**src/rtl/ram_arbiter_pkg.sv**
```systemverilog
// Shared encodings and defaults for the two-master RAM arbiter and its
// round-robin picker.
package ram_arbiter_pkg;

  localparam int DEF_WIDTH  = 16;
  localparam int DEF_ADDR_W = 3;

  typedef enum logic [1:0] {
    ARB_IDLE = 2'd0,
    ARB_BUSY = 2'd1,
    ARB_ACK  = 2'd2
  } arb_state_e;

  typedef enum logic {
    SEL_A = 1'b0,
    SEL_B = 1'b1
  } arb_sel_e;

  function automatic arb_sel_e other_sel(input arb_sel_e s);
    return (s == SEL_A) ? SEL_B : SEL_A;
  endfunction

endpackage

```
**src/rtl/ram_arbiter_rr_pick2.sv**
```systemverilog
// Two-way round-robin picker: with both requesting, prio names the winner;
// otherwise the lone requester wins.
module rr_pick2
  import ram_arbiter_pkg::*;
(
  input  logic     req_a,
  input  logic     req_b,
  input  arb_sel_e prio,
  output logic     valid,
  output arb_sel_e sel
);

  always_comb begin
    valid = req_a | req_b;
    if (req_a && req_b) sel = prio;
    else if (req_b)     sel = SEL_B;
    else                sel = SEL_A;
  end

endmodule

```
**src/rtl/ram_arbiter.sv**
```systemverilog
// Round-robin sequencer sharing one single-port RAM between two masters:
// IDLE picks a winner, BUSY performs the access, ACK returns the completion pulse.
module ram_arbiter
  import ram_arbiter_pkg::*;
#(
  parameter int WIDTH  = DEF_WIDTH,
  parameter int ADDR_W = DEF_ADDR_W
) (
  input  logic              clk,
  input  logic              reset,
  input  logic              req_a,
  input  logic              we_a,
  input  logic [ADDR_W-1:0] addr_a,
  input  logic [WIDTH-1:0]  wdata_a,
  output logic              gnt_a,
  output logic              ack_a,
  output logic [WIDTH-1:0]  rdata_a,
  input  logic              req_b,
  input  logic              we_b,
  input  logic [ADDR_W-1:0] addr_b,
  input  logic [WIDTH-1:0]  wdata_b,
  output logic              gnt_b,
  output logic              ack_b,
  output logic [WIDTH-1:0]  rdata_b,
  output logic              mem_load,
  output logic [ADDR_W-1:0] mem_addr,
  output logic [WIDTH-1:0]  mem_in,
  input  logic [WIDTH-1:0]  mem_out
);

  arb_state_e state, state_next;
  arb_sel_e   sel, prio, pick_sel;
  logic       pick_valid;
  logic       busy, cur_we;

  rr_pick2 u_pick (
    .req_a (req_a),
    .req_b (req_b),
    .prio  (prio),
    .valid (pick_valid),
    .sel   (pick_sel)
  );

  // NOTE: every combinational output gets a default first so no path can infer a latch.
  always_comb begin
    state_next = state;
    case (state)
      ARB_IDLE: if (pick_valid) state_next = ARB_BUSY;
      ARB_BUSY: state_next = ARB_ACK;
      ARB_ACK:  state_next = ARB_IDLE;
      default:  state_next = ARB_IDLE;
    endcase
  end

  // Memory strobes are decoded from state, so an async reset drops them at once.
  always_comb begin
    busy     = (state == ARB_BUSY);
    cur_we   = (sel == SEL_B) ? we_b : we_a;
    mem_load = busy & cur_we;
    mem_addr = '0;
    mem_in   = '0;
    if (busy) begin
      mem_addr = (sel == SEL_B) ? addr_b  : addr_a;
      mem_in   = (sel == SEL_B) ? wdata_b : wdata_a;
    end
    gnt_a = (state == ARB_BUSY || state == ARB_ACK) && (sel == SEL_A);
    gnt_b = (state == ARB_BUSY || state == ARB_ACK) && (sel == SEL_B);
    ack_a = (state == ARB_ACK) && (sel == SEL_A);
    ack_b = (state == ARB_ACK) && (sel == SEL_B);
  end

  // NOTE: sequential state uses non-blocking assignments so all registers see pre-edge values.
  always_ff @(posedge clk or posedge reset) begin
    if (reset) begin
      state <= ARB_IDLE;
      sel   <= SEL_A;
      prio  <= SEL_A;
    end else begin
      state <= state_next;
      if (state == ARB_IDLE && pick_valid) sel  <= pick_sel;
      if (busy)                            prio <= other_sel(sel);
    end
  end

  // NOTE: the read-data holding registers are plain flops, so they are reset like any other state.
  always_ff @(posedge clk or posedge reset) begin
    if (reset) begin
      rdata_a <= '0;
      rdata_b <= '0;
    end else if (busy && !cur_we) begin
      if (sel == SEL_B) rdata_b <= mem_out;
      else              rdata_a <= mem_out;
    end
  end

endmodule

```
**config.mk**
```make
export PLATFORM = ihp-sg13g2
export DESIGN_NAME = ram_arbiter
export DESIGN_NICKNAME = d
export VERILOG_FILES = /design/src/rtl/ram_arbiter_pkg.sv /design/src/rtl/ram_arbiter_rr_pick2.sv /design/src/rtl/ram_arbiter.sv
export SDC_FILE = /design/constraint.sdc
export NUM_CORES = 1
export LEC_CHECK = 0
export BUFFER_PORTS_ARGS = -buffer_cell sg13g2_buf_2
export CAP_MARGIN = 20
export CORE_MARGIN = 18
export CORE_UTILIZATION = 45
export DETAILED_ROUTE_END_ITERATION = 6
export PLACE_DENSITY = 0.89
export SKIP_CTS_REPAIR_TIMING = 1
export SLEW_MARGIN = 20
export SYNTH_ARGS = -nofsm -noshare
export SYNTH_HDL_FRONTEND = slang
export SYNTH_HIERARCHICAL = 1
export SYNTH_SLANG_ARGS = --single-unit
export TNS_END_PERCENT = 1
```
**constraint.sdc**
```tcl
create_clock -name clk -period 1.4 [get_ports clk]
set_input_delay 0.28 -clock clk [delete_from_list [all_inputs] [get_ports clk]]
set_output_delay 0.28 -clock clk [all_outputs]
set_load 0.05 [all_outputs]
```
==> summary.txt, run 1 <==
Outcome
  – Status: finished, final reports clean

Route
  – Routed wl Metal3: 2860 microns
  – Avg WL per Cell: 26.0 microns
  – DRT iter0 DRCs: 77
  – Detailed Routing Iterations Pass 1: 4
  – Via Count: 1532
  – Top sig layer: Metal4
  – WL Metal2: 4660 microns
  – Final WL: 7670 microns
  – Vias per cell: 5.19
  – Routed wl Metal4: 153 microns
  – Final ANT Viol Nets: 0
  – Drc violations: 0

Clocking
  – CTS sink count: 36
  – Worst-path clk slew: 0.04 ns
  – H-tree levels: 3
  – Clock latency on the worst-skew pair: 0.21 ns
  – TritonCTS clock tree: done
  – TritonCTS buffer count: 9
  – Max clock buf depth: 2
  – Clk root buf: buf_4

Cells and area
  – Commonest non-fill, non-tap cells in the layout: buf_2, nand2_1, dfrbpq_1
  – Commonest non-fill, non-tap cell in the layout: buf_2
  – N_diodes: 0
  – Ratio of cells with drive above 1 in the final layout: 0.464
  – P&R area growth vs syn: 39.8%
  – Filler cells: 331
  – Nets: 353
  – Non-filler cells, final: 295

Power and ir drop
  – P_leak: 170 nW
  – Seq pwr share: 0.431
  – Largest vdd supply drop: 17.4 mV
  – Internal: 3.18 mW
  – Sw Ratio: 0.397
  – Logic pwr share: 0.480
  – Total power draw: 5.27 mW
  – Power per cell area: 1200 mW/mm^2
  – Switch Pwr: 2.09 mW
  – Clock share of power: 0.089

Place
  – PortBufs: 115
  – HPWL Detailed: 6550 microns
  – Dpl cells: 282
  – Gpl congestion: 0.552

Yosys
  – Mapped Avg Cell Area: 19.7 sq um
  – Synthesized instance count: 159
  – Synth warnings: 4
  – #FFs+latches synth: 36
  – Unique masters post-synth: 17
  – Register area share after synthesis: 0.564
  – Syn_nets: 219
  – Mapped cell area: 0.00313 sq mm

Floorplan
  – Die area: 0.0143 sq mm
  – Die height: 119 microns
  – Tapcells: 0
  – Width of the die: 119 microns
  – Std cell rows: 21
  – Initial Util: 0.475
  – Core box area: 0.00659 sq mm
  – I/O pins: 116

STA
  – Final worst-path cycle share: 0.922
  – Max-slew headroom: 0.861
  – Setup TNS: 0 ns
  – Final setup violation count: 0
  – Max-slew violations: 0
  – Slew @ Worst Pin: 0.347 ns
  – Fin Clk Skew: 0.00317 ns
  – Pins over their fanout limit: 0
  – F_max: 775 MHz
  – Min Clock Period, post-route: 1.29 ns
  – Final Hold Fails: 0
  – RSZ-0062 raised after global routing: true

Critical path
  – R2R depth: 5
  – Max incr delay on CP: 0.24 ns
  – Buf/Inv on CP: 3
  – Critical path's most frequent cell: buf_2
  – Crit path capture type: primary output
  – Top cell family by delay on the critical path: buffers and inverters
  – Reg-to-Reg Start: state[1]$_DFFE_PP0P_
  – Critical path data required time: 1.12 ns
  – Flop2flop setup slack: 0.24 ns
  – Crit Path Max Fanout: 8
  – Worst r2r dst: rdata_b[11]$_DFFE_PP0P_
  – Critical Path, Cell by Cell: buf_2, buf_2, nand2_1, a21oi_1, buf_2
  – Slowest CP cell: dfrbpq_1
  – Startpoint types: flop
  – Worst Path Class, Setup: reg -> out
  – Crit path DAT: 1.01 ns

Min path
  – Worst hold path type: in -> reg
  – Worst hold endpoint: rdata_b[6]$_DFFE_PP0P_
  – Hold_sp: mem_out[6]
  – Hold depth: 2

Flow run
  – Max-cap violations: 0

GRT
  – GRT Residual Overflow: 0
  – First-pass GRT wire length: 10900 microns
  – Gr usage total: 0.0725
  – Largest net degree at the start of global routing: 9
  – Initial antenna violation count: 0
  – Vias in the first global route: 1550
-- area by class of cell --
class	count	area [sq um]	area share
clock buffers	9	131	0.0299
clock inverters	4	21.8	0.00498
inverters	4	25.4	0.00581
multi-input cells	107	1200	0.275
flip-flops and latches	36	1760	0.403
repair buffers	135	1230	0.281
-- power groups by stage --
stage               logic [mW]  clock network, mW  registers, mW
floorplan                 1.08                  0           2.98
global placement          2.49                  0           2.27
detailed placement        2.52                  0           2.29
CTS                       2.53              0.483           2.28
global route              2.68              0.521           2.32
finish                    2.53              0.471           2.27
-- metal layers --
layer	up-vias	GRT usage
Metal1	828	-
Metal2	677	0.204
Metal3	27	0.0991
Metal4	0	0
Metal5	-	0
-- worst max path at each step --
stage | startpoint | end | slack, ns | depth (start not counted)
after floorplan | sel$_DFFE_PP0P_ | mem_addr[0] | 0.22 | 5
after global placement | state[1]$_DFFE_PP0P_ | rdata_b[11]$_DFFE_PP0P_ | 0.25 | 5
after detailed placement | state[1]$_DFFE_PP0P_ | rdata_b[11]$_DFFE_PP0P_ | 0.19 | 5
after CTS | sel$_DFFE_PP0P_ | mem_addr[2] | 0.02 | 5
after global routing | sel$_DFFE_PP0P_ | mem_in[9] | -0.006 | 5
final | sel$_DFFE_PP0P_ | mem_addr[0] | 0.11 | 5
-- stage by stage --
stage	utilization	hold WS, ns	cell area, sq um	setup slack (ns)
2_1_floorplan	-	0.260	3130	0.217
3_3_place_gp	0.636	0.281	4190	0.251
3_5_place_dp	0.636	0.276	4190	0.192
4_1_cts	0.660	0.253	4350	0.0160
5_1_grt	0.664	0.236	4370	-0.00620
6_report	0.664	0.262	4370	0.110
-- cells by family after synthesis --
kind of cell,count (synthesis),synth area share
and+or+nand+nor,51,0.125
muxes,33,0.191
AOI/OAI and AO/OA,23,0.0667
buffers and inverters,16,0.0528
DFF,36,0.564
-- state kept, by name, indices dropped and copies added, names as in the netlist --
name / count
state: 2
rdata_a: 16
prio: 1
rdata_b: 16
sel: 1
-- cell usage after synthesis --
| cell type | instances | share of area |
|---|---|---|
| nand2_1 | 41 | 0.095 |
| dfrbpq_1 | 36 | 0.56 |
| mux2_1 | 33 | 0.19 |
| a21oi_1 | 22 | 0.064 |
| buf_1 | 7 | 0.016 |
| buf_4 | 3 | 0.014 |
| inv_1 | 3 | 0.0052 |
| nand2b_1 | 3 | 0.0087 |
| buf_8 | 2 | 0.015 |
| nor2_1 | 2 | 0.0046 |
| and2_1 | 1 | 0.0029 |
| inv_2 | 1 | 0.0023 |
| nand3b_1 | 1 | 0.0041 |
| nor3_1 | 1 | 0.0029 |
| o21ai_1 | 1 | 0.0029 |
| or2_1 | 1 | 0.0029 |
| or3_1 | 1 | 0.0041 |
Note: power is estimated with default switching activity, not from simulation.
==> inputs of run 2 (changes only) <==
==> constraint.sdc (replaced) <==
create_clock -name clk -period 1.4 [get_ports clk]
set_input_delay 0 -clock clk [delete_from_list [all_inputs] [get_ports clk]]
set_output_delay 0 -clock clk [all_outputs]
set_load 0.05 [all_outputs]
==> run 2 against run 1 <==
  * Power up 1.1%
  * Via count up 9.3%
  * Final cell count up 5.1%
  * Core utilization up 3.2 points
  * Largest cell class unchanged
  * Count of clock-buffer cells in the layout unchanged
  * Combinational power about the same
==> summary.txt, run 2 (synthesis gave the netlist of run 1 again) <==
STA
  – Min Clock Period, post-route: 1.19 ns (-0.103 ns)
  – Final setup violation count: 0 (unchanged)
  – Final Hold Fails: 0 (unchanged)
  – Max-slew headroom: 0.908 (+0.0469)
  – Final WS setup: 0.213 ns (+0.103 ns)
  – RSZ-0062 raised after global routing: false
  – Pins over their fanout limit: 0 (unchanged)
  – Max-slew violations: 0 (unchanged)
  – Final worst-path cycle share: 0.848 (-0.0736)
  – Setup TNS: 0 ns (unchanged)
  – Hold slack final: 0.0439 ns (-0.218 ns)
  – Slew @ Worst Pin: 0.230 ns (-0.118 ns)
  – F_max: 842 MHz (+8.7%)
  – Fin Clk Skew: 0.00788 ns (+0.00470 ns)

Critical path
  – Crit path capture type: primary output
  – Critical path's most frequent cell: buf_1
  – Top cell family by delay on the critical path: buffers and inverters
  – Startpoint types: flop
  – Critical path data required time: 1.40 ns (+0.28 ns)
  – Worst Path Class, Setup: reg -> out
  – Max incr delay on CP: 0.19 ns (-0.05 ns)
  – Critical Path, Cell by Cell: nand2b_1, buf_1, buf_1, a21oi_1, buf_2
  – Slowest CP cell: dfrbpq_1
  – Crit path DAT: 1.19 ns (+0.18 ns)
  – Buf/Inv on CP: 3 (unchanged)
  – Crit Path Max Fanout: 8 (unchanged)

Floorplan
  – Std cell rows: 21 (unchanged)
  – I/O pins: 116 (unchanged)
  – Core box area: 0.00659 sq mm (unchanged)
  – Tapcells: 0 (unchanged)
  – Die height: 119 microns (unchanged)
  – Die area: 0.0143 sq mm (unchanged)
  – Initial Util: 0.475 (unchanged)
  – Width of the die: 119 microns (unchanged)

Place
  – Worst slack at placement: 0.390 ns (+0.198 ns)
  – PortBufs: 115 (unchanged)
  – Gpl congestion: 0.570 (+3.1%)
  – HPWL Detailed: 6840 microns (+4.5%)

Min path
  – Worst hold path type: in -> reg

Route
  – Final WL: 8750 microns (+14%)
  – DRT iter0 DRCs: 116 (+51%)
  – Vias per cell: 5.40 (+4.0%)
  – Via Count: 1674 (+9.3%)
  – Detailed Routing Iterations Pass 1: 4 (unchanged)
  – Avg WL per Cell: 28.2 microns (+8.5%)
  – Final ANT Viol Nets: 0 (unchanged)
  – Drc violations: 0 (unchanged)

Clocking
  – CTS sink count: 36 (unchanged)
  – Worst-path clk slew: 0.04 ns (about the same)
  – Clk root buf: buf_4
  – TritonCTS buffer count: 9 (unchanged)
  – Clock latency on the worst-skew pair: 0.22 ns (about the same)
  – TritonCTS clock tree: done
  – Max clock buf depth: 2 (unchanged)
  – H-tree levels: 3 (unchanged)

Cells and area
  – Commonest non-fill, non-tap cells in the layout: buf_2, nand2_1, dfrbpq_1
  – Nets: 368 (+4.2%)
  – N_diodes: 0 (unchanged)
  – Regs by FF count: rdata_a x16, rdata_b x16, state x2
  – Filler cells: 294 (-11%)
  – Ratio of cells with drive above 1 in the final layout: 0.406 (-0.0580)
  – Commonest non-fill, non-tap cell in the layout: buf_2
  – P&R area growth vs syn: 46.7%

Power and ir drop
  – Total power draw: 5.33 mW (+1.1%)
  – P_leak: 165 nW (-3.1%)
  – Power per cell area: 1160 mW/mm^2 (-3.7%)
  – Largest vdd supply drop: 8.09 mV (-54%)

GRT
  – Vias in the first global route: 1561 (+0.71%)
  – First-pass GRT wire length: 11500 microns (+5.1%)
  – GRT Residual Overflow: 0 (unchanged)
  – Gr usage total: 0.0761 (+0.00355)
  – Initial antenna violation count: 0 (unchanged)
  – Largest net degree at the start of global routing: 9 (unchanged)

Flow run
  – Max-cap violations: 0 (unchanged)

Outcome
  – Status: finished, final reports clean
## run 2: cell count changes in the layout (fill, tap and decap cells not counted)
cell and change:
buf_1 +8, inv_1 +1, dlygate4sd3_1 +16, buf_4 -3, inv_2 -1, buf_2 -6
nand2b_2 -1, nand2b_1 +1
## run 2: path summary, 6_finish.rpt
path,start,endpoint,slack (ns),cells past startpoint
max reg2reg,state[1]$_DFFE_PP0P_,rdata_a[11]$_DFFE_PP0P_,0.37,4
min in group asynchronous,reset,rdata_a[8]$_DFFE_PP0P_,0.06,2
max in group asynchronous,reset,prio$_DFFE_PP0P_,0.85,4
min reg2reg,state[1]$_DFFE_PP0P_,state[0]$_DFFE_PP0P_,0.29,1
min,req_b,sel$_DFFE_PP0P_,0.04,3
max,state[1]$_DFFE_PP0P_,mem_in[0],0.21,5
## run 2: per-stage QoR
step                      instance area, sq um  std cells   util
after floorplan                           3130        159      -
after global placement                    4170        281  0.633
after detailed placement                  4170        281  0.633
after CTS                                 4330        294  0.656
after global routing                      4590        310  0.696
final                                     4590        310  0.696
## run 2: routing by layer
metal / GRT usage / up-vias / routed length (microns)
Metal5: 0 / - / 0
Metal4: 0 / 0 / 372
Metal3: 0.0976 / 59 / 3070
Metal2: 0.223 / 753 / 5310
Metal1: - / 862 / -
## run 2: layout make-up
class / instances / area (sq um) / area share
multi-input cells: 107 / 1200 / 0.261
flip-flops and latches: 36 / 1760 / 0.384
clock inverters: 4 / 21.8 / 0.00474
repair buffers: 150 / 1450 / 0.316
inverters: 4 / 23.6 / 0.00514
clock buffers: 9 / 131 / 0.0285
## run 2: worst register-to-register path: stages, from the launching register on
cell and delay, ns:
dfrbpq_1 0.19, nand2b_1 0.16, or3_1 0.19, buf_1 0.19, mux2_1 0.19
## run 2: power by group
| part | total, mW | switching [mW] | internal [mW] |
|---|---|---|---|
| Clock | 0.485 | 0.241 | 0.244 |
| Combinational | 2.55 | 1.72 | 0.832 |
| Sequential | 2.29 | 0.198 | 2.09 |
| Total | 5.33 | 2.16 | 3.16 |
==> inputs of run 3 (changes only) <==
- CORE_UTILIZATION: 45 -> 40
- PLACE_DENSITY: 0.89 -> 0.84
- clock period: 1.4 -> 1 ns (I/O delays scaled with it)
==> run 3 against run 2 <==
  * Register-to-register slack got worse by 0.33 ns
  * Global-route usage is 0.54 points lower
  * Largest cell class is now buffers
  * Via count up 3.7%
  * Die area up 8.6%
  * Clock power up 38%
  * Combinational power is 65% higher
  * Critical path type unchanged
  * Critical endpoint is now mem_in[5]
==> summary.txt, run 3 (synthesis gave the netlist of run 1 again) <==
Critical path
  – Worst setup endpoint: mem_in[5]
  – Max incr delay on CP: 0.22 ns (+0.03 ns)
  – R2R depth: 6 (+2)
  – Worst r2r dst: rdata_b[1]$_DFFE_PP0P_
  – Worst Path Class, Setup: reg -> out
  – Top cell family by delay on the critical path: buffers and inverters
  – Critical path data required time: 1.00 ns (-0.40 ns)
  – CP Launch Point: sel$_DFFE_PP0P_
  – Slowest CP cell: dfrbpq_2
  – Flop2flop setup slack: 0.04 ns (-0.33 ns)
  – Critical Path, Cell by Cell: inv_1, buf_2, nand2_1, a21oi_2, buf_8
  – Crit path capture type: primary output
  – Reg-to-Reg Start: state[1]$_DFFE_PP0P_
  – Startpoint types: flop
  – Crit Path Max Fanout: 8 (unchanged)
  – Buf/Inv on CP: 3 (unchanged)
  – CP Depth: 5 (unchanged)
  – Crit path DAT: 0.96 ns (-0.23 ns)

STA
  – Min Clock Period, post-route: 0.960 ns
  – Final Hold Fails: 0 (unchanged)
  – Pins over their fanout limit: 0 (unchanged)
  – RSZ-0062 raised after global routing: true
  – Fin Clk Skew: 0.00326 ns (-0.00461 ns)
  – Slew @ Worst Pin: 0.221 ns (-0.00871 ns)
  – Setup TNS: 0 ns (unchanged)
  – Final worst-path cycle share: 0.960
  – Max-slew headroom: 0.912 (+0.00347)
  – Final setup violation count: 0 (unchanged)
  – F_max: 1040 MHz
  – Max-slew violations: 0 (unchanged)
  – Final WS setup: 0.0396 ns (-0.173 ns)

Power and ir drop
  – P_leak: 213 nW (+29%)
  – Largest vdd supply drop: 14.0 mV (+73%)
  – Power per cell area: 1590 mW/mm^2 (+37%)

Cells and area
  – P&R area growth vs syn: 62.5%
  – Filler cells: 359 (+22%)
  – Regs by FF count: rdata_a x16, rdata_b x16, state x2
  – Commonest non-fill, non-tap cells in the layout: buf_2, nand2_1, dfrbpq_1
  – Commonest non-fill, non-tap cell in the layout: buf_2
  – Ratio of cells with drive above 1 in the final layout: 0.497 (+0.0904)
  – Nets: 372 (+1.1%)
  – Final instance area: 0.00508 sq mm (+11%)
  – Non-filler cells, final: 314 (+1.3%)
  – N_diodes: 0 (unchanged)

Place
  – Worst slack at placement: 0.0426 ns (-0.348 ns)
  – Gpl congestion: 0.537 (-5.8%)
  – Dpl cells: 284 (+1.1%)
  – HPWL Detailed: 6700 microns (-2.1%)
  – PortBufs: 115 (unchanged)
  – Post-DP Area: 0.00424 sq mm (+1.6%)

Route
  – Routed wl Metal4: 286 microns (-23%)
  – Final WL: 9240 microns (+5.7%)
  – DRT iter0 DRCs: 93 (-20%)
  – Detailed Routing Iterations Pass 1: 4 (unchanged)
  – Routed wl Metal3: 2790 microns (-9.0%)
  – Final ANT Viol Nets: 0 (unchanged)
  – WL Metal2: 6150 microns (+16%)
  – Drc violations: 0 (unchanged)
  – Vias per cell: 5.53 (+2.4%)
  – Via Count: 1736 (+3.7%)
  – Avg WL per Cell: 29.4 microns (+4.3%)

Clocking
  – Worst-path clk slew: 0.04 ns (about the same)
  – Clk root buf: buf_4
  – CTS sink count: 36 (unchanged)
  – TritonCTS buffer count: 9 (unchanged)
  – H-tree levels: 3 (unchanged)
  – TritonCTS clock tree: done
  – Clock latency on the worst-skew pair: 0.22 ns (about the same)
  – Max clock buf depth: 2 (unchanged)

Min path
  – Worst hold path type: in -> reg
  – Hold_sp: req_b

GRT
  – First-pass GRT wire length: 11700 microns (+1.9%)
  – GRT Residual Overflow: 0 (unchanged)
  – Vias in the first global route: 1574 (+0.83%)
  – Gr usage total: 0.0707 (-0.00536)
  – Largest net degree at the start of global routing: 9 (unchanged)
  – Initial antenna violation count: 0 (unchanged)

Floorplan
  – Initial Util: 0.410 (-0.0649)
  – Core box area: 0.00764 sq mm (+16%)
  – Die height: 124 microns (+4.2%)
  – Width of the die: 124 microns (+4.2%)
  – Die area: 0.0155 sq mm (+8.6%)
  – Tapcells: 0 (unchanged)
  – Std cell rows: 23 (+9.5%)
  – I/O pins: 116 (unchanged)

Outcome
  – Status: finished, final reports clean

Flow run
  – Max-cap violations: 0 (unchanged)
[run 3: changes by cell type in the layout (fill, tap and decap cells not counted), sizes merged]
| cell | delta |
|---|---|
| buf | +4 |
[run 3: area by class of cell]
class / instances / area, sq um / share of cell area
repair buffers: 154 / 1850 / 0.365
flip-flops and latches: 36 / 1770 / 0.348
multi-input cells: 107 / 1290 / 0.253
clock buffers: 9 / 131 / 0.0257
inverters: 4 / 23.6 / 0.00464
clock inverters: 4 / 21.8 / 0.00428
[run 3: how the worst min path moves through the flow]
stage | to | slack, ns | cells past startpoint
after floorplan | rdata_a[10]$_DFFE_PP0P_ | 0.13 | 1
after global placement | rdata_b[4]$_DFFE_PP0P_ | 0.20 | 2
after detailed placement | rdata_a[8]$_DFFE_PP0P_ | 0.20 | 2
after CTS | rdata_b[6]$_DFFE_PP0P_ | -0.03 | 2
after global routing | sel$_DFFE_PP0P_ | 0.03 | 3
final | sel$_DFFE_PP0P_ | 0.04 | 3
[run 3: worst reg2reg max path, stage by stage, from the launching register on]
cell and delay, ns:
dfrbpq_2 0.19, nand2b_2 0.14, inv_2 0.05, nand3b_1 0.11, buf_8 0.12, buf_2 0.10, mux2_1 0.13
[run 3: through the flow]
step,utilization,total power [mW],hold WS [ns]
floorplan,-,5.68,0.131
detailed placement,0.555,6.77,0.203
CTS,0.575,7.46,-0.0301
finish,0.666,8.08,0.0422
global placement,0.555,6.70,0.202
global route,0.666,8.42,0.0320
[run 3: metal layers]
metal | global-route usage | vias up | part of all wire
Metal1 | - | 872 | -
Metal2 | 0.215 | 812 | 0.67
Metal3 | 0.0852 | 50 | 0.30
Metal4 | 0 | 2 | 0.031
Metal5 | 0 | - | 0.0015
[run 3: where the power goes]
group | total (mW) | switching [mW] | internal, mW
Combinational | 4.20 | 2.56 | 1.64
Sequential | 3.21 | 0.280 | 2.93
Clock | 0.667 | 0.325 | 0.341
